File: src/rtl/squash_input_conditioner.sv
// squash_input_conditioner: synchronize and debounce the four game buttons, derive key levels, pause toggle and new-game strobe
module squash_input_conditioner #(
  parameter int TICK_BITS = 15,
  parameter int DB_TICKS  = 8
) (
  input  logic clk,
  input  logic reset,
  input  logic btn_up_n,
  input  logic btn_down_n,
  input  logic btn_pause_n,
  input  logic btn_new_game_n,
  output logic up_key_n,
  output logic down_key_n,
  output logic pause_n,
  output logic new_game_n
);
  localparam int CW = $clog2(DB_TICKS + 1);
  logic [3:0] raw, s1_q, s1_d, s2_q, s2_d, db_q, db_d;
  logic [3:0][CW-1:0] cnt_q, cnt_d;
  logic [TICK_BITS-1:0] pre_q, pre_d;
  logic [1:0] arm_q, arm_d;
  logic up_q, up_d, down_q, down_d, pause_q, pause_d, ng_q, ng_d;
  logic tick, ev_p, ev_n, both;
  assign raw = {btn_new_game_n, btn_pause_n, btn_down_n, btn_up_n};
  always_comb begin
    s1_d = raw;
    s2_d = s1_q;
    pre_d = pre_q + 1'b1;
    tick = &pre_q;
    db_d = db_q;
    cnt_d = cnt_q;
    for (int i = 0; i < 4; i++) begin
      if (tick) begin
        if (s2_q[i] == db_q[i]) cnt_d[i] = '0;
        else if (cnt_q[i] == CW'(DB_TICKS - 1)) begin
          db_d[i] = ~db_q[i];
          cnt_d[i] = '0;
        end else cnt_d[i] = cnt_q[i] + 1'b1;
      end
    end
    // a button held through reset must be seen released before its press counts
    arm_d = arm_q | ({2{tick}} & s2_q[3:2] & db_q[3:2]);
    ev_p = tick & arm_q[0] & db_q[2] & ~db_d[2];
    ev_n = tick & arm_q[1] & db_q[3] & ~db_d[3];
    both = ~db_q[0] & ~db_q[1];
    up_d = both ? 1'b1 : db_q[0];
    down_d = both ? 1'b1 : db_q[1];
    pause_d = ev_n ? 1'b1 : (ev_p ? ~pause_q : pause_q);
    ng_d = ~ev_n;
  end
  always_ff @(posedge clk) begin
    if (reset) begin
      s1_q <= '1;
      s2_q <= '1;
      db_q <= '1;
      cnt_q <= '0;
      pre_q <= '0;
      arm_q <= '0;
      up_q <= 1'b1;
      down_q <= 1'b1;
      pause_q <= 1'b1;
      ng_q <= 1'b1;
    end else begin
      s1_q <= s1_d;
      s2_q <= s2_d;
      db_q <= db_d;
      cnt_q <= cnt_d;
      pre_q <= pre_d;
      arm_q <= arm_d;
      up_q <= up_d;
      down_q <= down_d;
      pause_q <= pause_d;
      ng_q <= ng_d;
    end
  end
  assign up_key_n = up_q;
  assign down_key_n = down_q;
  assign pause_n = pause_q;
  assign new_game_n = ng_q;
endmodule

File: config.mk
export PLATFORM = asap7
export DESIGN_NAME = squash_input_conditioner
export DESIGN_NICKNAME = d
export VERILOG_FILES = /design/src/rtl/squash_input_conditioner.sv
export SDC_FILE = /design/constraint.sdc
export NUM_CORES = 1
export LEC_CHECK = 0
export BUFFER_PORTS_ARGS = -buffer_cell BUFx2_ASAP7_75t_R
export CAP_MARGIN = 30
export CORE_AREA = 3 3 12.1 13.1
export CORNER = TC
export DETAILED_ROUTE_END_ITERATION = 8
export DIE_AREA = 0 0 15.1 16.1
export PLACE_DENSITY = 0.48
export SYNTH_ARGS = -nofsm -noshare
export SYNTH_HDL_FRONTEND = slang
export SYNTH_SLANG_ARGS = --single-unit
File: constraint.sdc
# times in ps, capacitances in fF
create_clock -name clk -period 715 [get_ports clk]
set_input_delay 71.5 -clock clk [delete_from_list [all_inputs] [get_ports clk]]
set_output_delay 71.5 -clock clk [all_outputs]
set_load 2 [all_outputs]
After elaboration in Yosys (flattened, before gate mapping):

Cells that the tools add are included.

* flip-flop bits (word level): 49
* bits of input ports: 6
* output and inout bits: 4

* $add $sub $neg: 5
* eq/ne operators: 8
* multiplexer cells: 14
* bitwise operators: 20
* reduce and logical (&&, ||, !) cells: 5

Operators by type and width (count)
* AND reduction 17 bit: 2
* 2-to-1 mux 4 bit: 8
* adder 4 x 1 -> 4 bit, second input constant: 4
* equality test 4 x 3 -> 1 bit, second input constant: 4
* adder 15 x 1 -> 15 bit, second input constant: 1
* AND reduction 15 bit: 1
* inverter 1 bit: 10
* AND 1 bit: 7
* 2-to-1 mux 1 bit: 6
* AND 2 bit: 2
* equality test 1 bit: 4
* OR reduction 2 bit: 2
* OR 2 bit: 1

Depth between registers and ports, before layout:

Gate-level depths: netlist (run 1).

* depth after elaboration: 7
* mapped depth: 7

Worst setup path after synthesis (run 1):

No wires, ideal clock.

* kind: reg2reg
* start: register pre_q[0]
* end: register cnt_q[9] in the netlist's numbering
* library setup time: 21.4 ps
* data arrival time: 274.1 ps
* setup slack: 419.5 ps
* stages on the path, launching flop included: 8
* path buffers: 2
* clock period less this slack: 295.5 ps
* cells stage by stage: DFFHQNx1 OR4x2 OR3x1 BUFx6f OR2x6 BUFx12f OR4x1 AOI21x1

* word-level cells in the longest chain between the ends: 1

RTL lines
* start, declared: RTL line 20 `logic [TICK_BITS-1:0] pre_q, pre_d;`
* start signal, assigned: RTL line 68 `pre_q <= pre_d;`
* AND reduction 15 bit: RTL line 29 `tick = &pre_q;`
* end signal, assigned: RTL line 67 `cnt_q <= cnt_d;`
* end, declared: RTL line 19 `logic [3:0][CW-1:0] cnt_q, cnt_d;`

Every way passes these cells.
A chain may end at the register's enable or synchronous reset.

Worst setup path after layout (run 1):

* start: register pre_q[0]
* end: register pause_q, in the netlist pause_n

* word-level cells in the longest chain between the ends: 5

RTL lines
* AND reduction 15 bit *: RTL line 29
* AND 1 bit / 2-to-1 mux 1 bit (equally long branches): RTL line 44, 33
* AND 1 bit / inverter 1 bit (equally long branches): RTL line 44 `ev_n = tick & arm_q[1] & db_q[3] & ~db_d[3];`
* AND 1 bit: RTL line 44
* OR reduction 2 bit (no source line)
* end signal, assigned: RTL line 72 `pause_q <= pause_d;`
* end, declared: RTL line 22 `logic up_q, up_d, down_q, down_d, pause_q, pause_d, ng_q, ng_d;`

Mark *: on every way between the ends. The rest lies on a longest branch, timed or not.

==> run summary, run 1 <==
Clk pin slew, worst setup/hold paths = 41 ps
H-tree levels = 2
Synth Cell Area = 30.5 sq um
Initial Util = 34.6%
P&R area growth vs syn = 7.93%
First-pass GRT wire length = 731 um
Worst Tran Pin Value = 219 ps
Hold Vio Cnt, Final = 0
Setup CP Type = reg2reg
Max-slew violation count = 0
Number of buffers added on ports = 9
Hold Slack = 30.5 ps
Worst EP required = 760 ps
Max Clock Skew = 5.40 ps
Crit end category = register
Nature of the critical path startpoint = register
Max-Cap Viols = 0
RSZ-0062 raised after global routing = no
Vias per cell = 5.85
Yosys reg bits = 49
Clock share of power = 29.6%
Die width = 15.1 um
Mapped Nets = 226
TritonCTS clock tree = built
Core Region = 88.2 sq um
Syn avg cell area = 0.139 sq um
Clock Path Buffers = 2
Drt pass-1 iters = 2
Post-DRT Antenna Nets = 0
Period utilization = 47.5%
Fill cells = 426
Count leader, synth = DFFHQNx1
Switch Pwr = 27.7 uW
Die area = 243 sq um
Relative slew slack = 31.4%
Leak = 0.0279 uW
Core Rows = 36
Pint = 96.9 uW
Clock Latency Late Sink = 56 ps
WL final = 428 um
Min-Delay Path Class = in2reg
Total Routing Usage GR = 2.26%
Post-synth top area share = 46.8%
Post-CTS setup buffer count = 0
Hold_buf cts = 0
Outcome = finished, final reports clean
Final nets = 234
Synth cell count leaders = DFFHQNx1 (49), INVx1 (21), NAND2x1 (19), OR3x1 (19)
Sequential share of the synthesized area = 46.8%
Max VDD drop = 0.991 mV
Sw Share = 22.3%
Combinational power share = 4.5%
Diode count = 0
Critical-path maximum fanout = 13
WL/cell = 1.43 um
CTS Buf Count = 5
Worst slack at placement = 353 ps
Synthesis Warnings = 1
Async SR Flop Fraction = 0%
Fin util = 37.4%
Initial DRC count = 29
Remaining DRCs = 0
Gpl congestion = 0.514
Vias in the first global route = 1652
Post-cts sizing count = 0
Area contributors post-synth = DFFHQNx1 (47%), NAND2x1 (5.4%), OR3x1 (5.4%), AOI21x1 (3.8%), OAI21x1 (3.4%)
Clk sinks = 49
Share of layout cells above drive strength 1 = 23.8%
Cells after Synth = 220
WP data arrival = 385 ps
Peak Freq = 2.94 GHz
Setup WS post-layout = 375 ps
Dpl hpwl = 297 um
Minimum clock period = 340 ps
Die height = 16.1 um
Cell variety after synth = 28
Setup TNS = 0 ps
# IOs = 10
Largest net degree at the start of global routing = 28
Power per cell area = 3780 mW/mm^2
Power share of the sequential group = 65.9%
Setup violators final = 0
Area leader, netlist = DFFHQNx1
Gr ovfl total = 0
Post-synth top flop = DFFHQNx1
Vias after detailed routing = 1748
Root buffer cell = BUFx2
## cells by family after synthesis
logic type | after synthesis | synth area share, %
simple gates | 92 | 28.0
flops | 49 | 46.8
buf+inv | 29 | 5.97
xor+xnor | 8 | 4.20
compound gates | 42 | 15.0
## power groups by stage
stage,Combinational (uW),Sequential (uW),Clock [uW]
2_1_floorplan,4.96,85.8,0
3_3_place_gp,5.68,85.9,0
3_5_place_dp,5.68,85.9,0
4_1_cts,5.69,82.2,38.4
5_1_grt,6.02,82.2,40.1
6_report,5.63,82.2,36.9
## path summary, 6_finish.rpt
kind                                startpoint  endpoint  slack (ps)  depth (start not counted)
worst max-delay path                  pre_q[0]   pause_n         375                          5
worst min-delay path            btn_new_game_n   s1_q[3]          30                          2
worst max register to register        pre_q[0]   pause_n         375                          5
worst min register to register         s1_q[2]   s2_q[2]          41                          1
## final cells by class
| class | instances | area, sq um | area share [%] |
|---|---|---|---|
| repair buffers | 9 | 0.656 | 1.99 |
| multi-input cells | 142 | 14.4 | 43.8 |
| well taps | 72 | 2.10 | 6.37 |
| clock buffers | 6 | 0.569 | 1.73 |
| inverters | 21 | 0.919 | 2.79 |
| flip-flops and latches | 49 | 14.3 | 43.4 |
## placed cells by master (no fill, tap or decap)
cell / n
AND4x1: 6
NAND2x1: 19
DFFHQNx1: 49
NOR2x1: 9
AO32x1: 2
OR3x1: 19
AOI21x1: 10
OA211x2: 2
OR2x6: 1
AO211x2: 1
OR4x2: 2
AND3x1: 10
OR2x2: 11
OAI21x1: 9
BUFx10: 1
XOR2x2: 5
NOR3x1: 2
XNOR2x2: 3
AO21x1: 11
OR4x1: 6
BUFx2: 14
INVx1: 21
AND2x2: 6
OR2x4: 1
OA21x2: 7
## sequential cells by signal, summed over array words and instances (netlist names)
name,count
down_key_n,1
pre_q,15
up_key_n,1
db_q,4
s1_q,4
pause_n,1
s2_q,4
new_game_n,1
arm_q,2
cnt_q,16
## critical path, stage by stage (launching register included)
cell      delay [ps]
DFFHQNx1          74
OR4x2             59
OR3x1             59
NOR2x1            62
AND4x1            46
AO211x2           25
## routing by layer
| metal | vias to the layer above | track usage (%) | wire length, um |
|---|---|---|---|
| M1 | 752 | - | - |
| M2 | 936 | 4.87 | 193 |
| M3 | 43 | 4.31 | 197 |
| M4 | 17 | 0.937 | 18 |
| M5 | 0 | 0.889 | 18 |
| M6 | 0 | 0 | 0 |
| M7 | - | 0 | 0 |
## through the flow
| stage | power [uW] | area [sq um] | cells |
|---|---|---|---|
| 5_1_grt | 128 | 33.0 | 299 |
| 2_1_floorplan | 90.7 | 30.5 | 220 |
| 4_1_cts | 126 | 33.0 | 299 |
| 6_report | 125 | 33.0 | 299 |
| 3_3_place_gp | 91.6 | 32.4 | 293 |
| 3_5_place_dp | 91.6 | 32.4 | 293 |
(Power assumes the default switching activity.)
==> run 2, diff against run 1 <==
- ABC_AREA: not set -> 1
- CORE_AREA: 3 3 12.1 13.1 -> 3 3 12.1 13.2
- DIE_AREA: 0 0 15.1 16.1 -> 0 0 15.1 16.2
- clock period: 715 -> 348 ps (I/O delays scaled with it)
==> run summary, run 2 <==
WL final = 440 um (+2.8%)
Dpl cells = 308 (+5.1%)
Die width = 15.1 um (unchanged)
Max-slew violation count = 0 (unchanged)
Clock Path Buffers = 2 (unchanged)
Period utilization = 82.7% (+35 points)
Switch Pwr = 59.2 uW (+110%)
R2r worst-path depth = 7 (+2)
Area contributors post-synth = DFFHQNx1 (46%), NAND2x1 (8.2%), AND3x1 (6.8%), AOI21x1 (4.9%), NOR2x1 (4.5%)
Reg2reg setup slack = 60 ps (-315 ps)
Setup TNS = 0 ps (unchanged)
Hold endpoint = s1_q[1]
TritonCTS clock tree = built
Top reg by flops = cnt_q
Core Rows = 36 (unchanged)
Syn avg cell area = 0.134 sq um (-3.4%)
Combinational power share = 4.3% (-0.2 points)
M3 routed WL = 202 um (+2.5%)
Max Clock Skew = 6.39 ps (+0.990 ps)
Mapped Nets = 236 (+4.4%)
Sw Share = 23.2% (+0.97 points)
Peak Freq = 3.48 GHz (+18%)
Die area = 245 sq um (+0.62%)
Critical-path maximum fanout = 10 (-3)
Max-Cap Viols = 0 (unchanged)
Max VDD drop = 1.97 mV (+99%)
R2r endpoint = new_game_n
Number of buffers added on ports = 9 (unchanged)
P&R area growth vs syn = 10.5%
Async SR Flop Fraction = 0% (unchanged)
Synth cell count leaders = DFFHQNx1 (49), INVx1 (29), NAND2x1 (29)
Final nets = 253 (+8.1%)
Clock share of power = 29.7% (about the same)
Total Routing Usage GR = 2.27% (+0.011 points)
# IOs = 10 (unchanged)
Largest regs = cnt_q x16, pre_q x15
Diode count = 0 (unchanged)
Drt pass-1 iters = 2 (unchanged)
Synth Cell Area = 30.8 sq um (+0.95%)
WL/cell = 1.38 um (-3.9%)
Crit end category = register
Final cell count without fillers = 320 (+7.0%)
Power share of the sequential group = 66.0% (about the same)
Core Region = 88.2 sq um (unchanged)
Most common cell after layout, fill and taps aside = DFFHQNx1
Clock Latency Late Sink = 57 ps (about the same)
Leak = 0.0275 uW (-1.3%)
Root buffer cell = BUFx2
Initial Util = 35.0% (+0.33 points)
Minimum clock period = 288 ps (-52.2 ps)
Worst r2r src = pre_q[0]
Post-cts sizing count = 0 (unchanged)
Cells after Synth = 230 (+4.5%)
Post-synth top area share = 46.4% (-0.44 points)
Cell variety after synth = 23 (-18%)
Remaining DRCs = 0 (unchanged)
Min-Delay Path Class = in2reg
Power per cell area = 7480 mW/mm^2 (+98%)
Synthesis Warnings = 1 (unchanged)
Hold wc startpoint = btn_down_n
Fill cells = 435 (+2.1%)
Relative slew slack = 72.0% (+41 points)
Largest net degree at the start of global routing = 17 (-39%)
Pint = 196 uW (+100%)
H-tree levels = 2 (unchanged)
Sequential share of the synthesized area = 46.4% (-0.44 points)
Outcome = finished, final reports clean
Yosys reg bits = 49 (unchanged)
Hold Path Stages = 3 (+1)
Max FFs per register = 16 (unchanged)
Nature of the critical path startpoint = register
Post-DRT Antenna Nets = 0 (unchanged)
Die height = 16.2 um (+0.62%)
Worst Tran Pin Value = 89.5 ps (-130 ps)
First-pass GRT wire length = 742 um (+1.5%)
Dpl hpwl = 329 um (+11%)
Vias after detailed routing = 1748 (unchanged)
WP data arrival = 329 ps (-56 ps)
Clk sinks = 49 (unchanged)
Tot Pwr = 255 uW (+100%)
Post-synth top flop = DFFHQNx1
Hold Vio Cnt, Final = 0 (unchanged)
Count leader, synth = DFFHQNx1
M4 wire len = 27 um (+50%)
Setup violators final = 0 (unchanged)
Vias in the first global route = 1718 (+4.0%)
Gr ovfl total = 0 (unchanged)
Area leader, netlist = DFFHQNx1
Most frequent cells in the layout = DFFHQNx1 (49), INVx1 (29), NAND2x1 (29), AND3x1 (24), BUFx2 (19)
Gpl congestion = 0.506 (-1.6%)
CTS Buf Count = 5 (unchanged)
Worst EP required = 390 ps (-370 ps)
M2 wire length = 198 um (+2.6%)
Initial DRC count = 19 (-34%)
Clk pin slew, worst setup/hold paths = 45 ps (+3 ps)
RSZ-0062 raised after global routing = no
Setup CP Type = reg2reg
Vias per cell = 5.46 (-6.6%)
Share of layout cells above drive strength 1 = 19.8% (-4.0 points)
run 2: cell types whose count changed in the layout (fill, tap and decap cells not counted), moves of 6 or more:
cell	before	now
AND3x1	10	24
NAND2x1	19	29
OR3x1	19	10
INVx1	21	29
NOR2x1	9	16
OR2x2	11	5
OR4x1	6	0
run 2: power groups by stage:
stage / logic, uW / registers [uW] / clock network (uW)
detailed placement: 10.3 / 176 / 0
global placement: 10.3 / 176 / 0
finish: 10.8 / 168 / 75.7
global route: 11.6 / 168 / 83.4
floorplan: 8.40 / 176 / 0
CTS: 11.0 / 168 / 79.0
run 2: worst max-delay path by stage:
stage / startpoint / to / depth (start not counted)
6_report: pre_q[0] / new_game_n / 7
5_1_grt: pre_q[0] / new_game_n / 7
4_1_cts: pre_q[0] / new_game_n / 7
3_5_place_dp: pre_q[0] / cnt_q[13] / 7
3_3_place_gp: pre_q[8] / cnt_q[13] / 7
2_1_floorplan: pre_q[8] / pause_n / 9
run 2: metrics by stage:
stage                     area [sq um]  setup WS [ps]  hold slack [ps]  utilization [%]
after global routing              34.1           44.9             3.18             38.6
after floorplan                   30.8           78.2             44.9                -
final                             34.1           60.4             8.88             38.6
after CTS                         34.1           56.8             6.30             38.6
after global placement            33.2           67.1             46.3             37.6
after detailed placement          33.2           61.3             46.3             37.6
run 2: per-layer routing:
metal / track usage, % / vias up / part of all wire, %
M1: - / 767 / -
M2: 5.04 / 939 / 45
M3: 4.17 / 33 / 46
M4: 1.12 / 9 / 6.1
M5: 0.760 / 0 / 2.5
M6: 0 / 0 / 0
M7: 0 / - / 0
run 2: final cells by class:
class | count | area [sq um] | share of cell area [%]
Inverter | 30 | 1.39 | 4.07
Timing Repair Buffer | 17 | 1.30 | 3.81
Sequential cell | 49 | 14.3 | 41.9
Clock inverter | 1 | 0.0729 | 0.214
Multi-Input combinational cell | 144 | 14.4 | 42.2
Clock buffer | 7 | 0.554 | 1.63
Tap cell | 72 | 2.10 | 6.16
run 2: kinds of logic (layout without fill, tap and decap cells):
logic type,count (synthesis),in the layout,synth area share (%)
AOI/OAI and AO/OA,37,37,12.4
xor gates and xnor gates,5,5,2.60
buffers and inverters,37,55,7.00
DFF,49,49,46.4
and+or+nand+nor,102,102,31.6
run 2: what timing repair did:
| item | 4_1_cts | 5_1_grt |
|---|---|---|
| setup buffers | 0 | 0 |
| hold endpoints to repair | 4 | 0 |
| hold buffers | 4 | 0 |
run 2: critical path: stages, from the launching register on:
cell      delay [ps]
DFFHQNx1          76
NOR2x2            23
NAND2x2           23
NOR2x2            26
NAND2x2           38
BUFx3             37
NOR3x1            22
NAND3x1           26
==> run 3, diff against run 2 <==
- ABC_AREA: 1 -> 0
- CORE_AREA: 3 3 12.1 13.2 -> 3 3 12.1 13.1
- DIE_AREA: 0 0 15.1 16.2 -> 0 0 15.1 16.1
- clock period: 348 -> 300 ps (I/O delays scaled with it)
==> run summary, run 3 (same netlist as run 1, synthesis figures left out) <==
Tot Pwr = 310 uW (+22%)
Clk pin slew, worst setup/hold paths = 47 ps (+2 ps)
Die area = 243 sq um (-0.62%)
Vias in the first global route = 1680 (-2.2%)
Clock share of power = 31.2% (+1.5 points)
Relative slew slack = 77.2% (+5.2 points)
Remaining DRCs = 0 (unchanged)
Nature of the critical path startpoint = register
Max FFs per register = 16 (unchanged)
R2r endpoint = pause_n
Worst Tran Pin Value = 72.8 ps (-16.7 ps)
Number of buffers added on ports = 9 (unchanged)
Largest net degree at the start of global routing = 23 (+6)
P&R area growth vs syn = 14.0%
Power per cell area = 8910 mW/mm^2 (+19%)
Setup TNS = 0 ps (unchanged)
Final instance area = 34.8 sq um (+2.1%)
Vias after detailed routing = 1784 (+2.1%)
WP data arrival = 331 ps (about the same)
Reg2reg setup slack = 17 ps (-44 ps)
Max VDD drop = 2.26 mV (+15%)
Setup WS post-layout = 16.5 ps (-43.8 ps)
Setup violators final = 0 (unchanged)
Minimum clock period = 283 ps (-4.15 ps)
Combinational power share = 5.9% (+1.6 points)
Top Metal Used = M5
Hold endpoint = cnt_q[3]
Initial DRC count = 32 (+13)
Outcome = finished, final reports clean
Gr ovfl total = 0 (unchanged)
Min-Delay Path Class = in2reg
Max Clock Skew = 6.96 ps (+0.571 ps)
M2 wire length = 200 um (+1.0%)
Crit end category = register
Post-CTS setup buffer count = 0 (unchanged)
# IOs = 10 (unchanged)
Setup CP Type = reg2reg
H-tree levels = 2 (unchanged)
Top reg by flops = cnt_q
Dpl cell area = 33.4 sq um (+0.84%)
R2r worst-path depth = 5 (-2)
Drt pass-1 iters = 3 (+1)
Largest regs = cnt_q x16, pre_q x15
Hold Path Stages = 4 (+1)
Share of layout cells above drive strength 1 = 30.8% (+11 points)
Leak = 0.0307 uW (+11%)
Core Rows = 36 (unchanged)
Final nets = 255 (+0.79%)
Clock Latency Late Sink = 59 ps (+3 ps)
Hold Vio Cnt, Final = 0 (unchanged)
Clk sinks = 49 (unchanged)
Worst slack at placement = 18.4 ps (-42.9 ps)
Max-slew violation count = 0 (unchanged)
CTS Buf Count = 5 (unchanged)
WL/cell = 1.41 um (+2.3%)
Worst EP required = 347 ps (-42 ps)
Critical-path maximum fanout = 10 (unchanged)
Clock Path Buffers = 2 (unchanged)
Post-DRT Antenna Nets = 0 (unchanged)
Worst r2r src = pre_q[9]
First-pass GRT wire length = 751 um (+1.2%)
Max-Cap Viols = 0 (unchanged)
Die height = 16.1 um (-0.62%)
M3 routed WL = 209 um (+3.5%)
Switch Pwr = 73.2 uW (+24%)
Power share of the sequential group = 62.9% (-3.1 points)
Crit-path slowest cell = DFFHQNx1
Peak Freq = 3.53 GHz (+1.5%)
Vias per cell = 5.54 (+1.4%)
Most frequent cells in the layout = DFFHQNx1 (49), BUFx2 (23), INVx1 (21), OR3x1 (19), NAND2x1 (19)
Total Routing Usage GR = 2.37% (+0.10 points)
TritonCTS clock tree = built
Sw Share = 23.6% (+0.38 points)
RSZ-0062 raised after global routing = no
Pint = 237 uW (+21%)
Gpl congestion = 0.516 (+2.1%)
Initial Util = 34.6% (-0.33 points)
Die width = 15.1 um (unchanged)
Max stage delay on crit path = 71 ps (-6 ps)
Period utilization = 94.5% (+12 points)
Core Region = 88.2 sq um (unchanged)
Hold wc startpoint = reset
WL final = 453 um (+3.0%)
M4 wire len = 18 um (-33%)
Worst-path cell chain = OR3x1, OR4x2, NOR2x1, AND4x1, AO211x2
Dpl hpwl = 329 um (+0.24%)
Most common cell after layout, fill and taps aside = DFFHQNx1
Root buffer cell = BUFx2
Diode count = 0 (unchanged)
## run 3: cell types whose count changed in the layout (fill, tap and decap cells not counted), sizes merged, moves of 9 or more
cell / delta
OR3: +9
AND3: -14
NOR2: -10
BUF: +12
NAND2: -13
## run 3: stage by stage
stage                     hold slack (ps)  instances  util, %
final                                19.3        322     39.5
after global routing                 13.5        322     39.5
after CTS                           0.320        319     39.2
after detailed placement             45.9        305     37.9
after global placement               45.9        305     37.9
after floorplan                      40.1        220        -
## run 3: power groups by stage
stage                     combinational (uW)  sequential (uW)  clock (uW)
after floorplan                         11.8              204           0
after global placement                  16.6              204           0
after detailed placement                16.6              204           0
after CTS                               18.0              195         100
after global routing                    19.5              195         106
final                                   18.4              195        96.6
## run 3: layout make-up
cell class                      instances  area [sq um]
Inverter                               21         0.919
Clock buffer                            6         0.569
Multi-Input combinational cell        142          14.4
Fill cell                             437          53.4
Timing Repair Buffer                   30          2.36
Clock inverter                          2         0.146
Tap cell                               72          2.10
Sequential cell                        49          14.3
## run 3: worst max-delay path by stage
stage | slack, ps | cells past startpoint | to | from
after floorplan | 5 | 7 | cnt_q[9] | pre_q[0]
after global placement | 21 | 5 | pause_n | pre_q[9]
after detailed placement | 18 | 5 | pause_n | pre_q[9]
after CTS | 15 | 5 | pause_n | pre_q[9]
after global routing | 4 | 5 | pause_n | pre_q[9]
final | 17 | 5 | pause_n | pre_q[9]
## run 3: critical path, delay by kind of cell (launching register included)
| family | cells | cell delay [ps] |
|---|---|---|
| AND/OR/NAND/NOR | 4 | 177 |
| flip-flops | 1 | 70 |
| AO/OA/AOI/OAI | 1 | 25 |
## run 3: repair_timing
item | in CTS | in global routing
resized for setup | 0 | 0
hold buffers | 6 | 3
hold endpoints to repair | 4 | 3
## run 3: layer usage
| layer | GRT usage [%] | vias up |
|---|---|---|
| M6 | 0 | 0 |
| M3 | 4.30 | 31 |
| M7 | 0 | - |
| M4 | 1.05 | 14 |
| M5 | 1.23 | 0 |
| M1 | - | 796 |
| M2 | 5.06 | 943 |
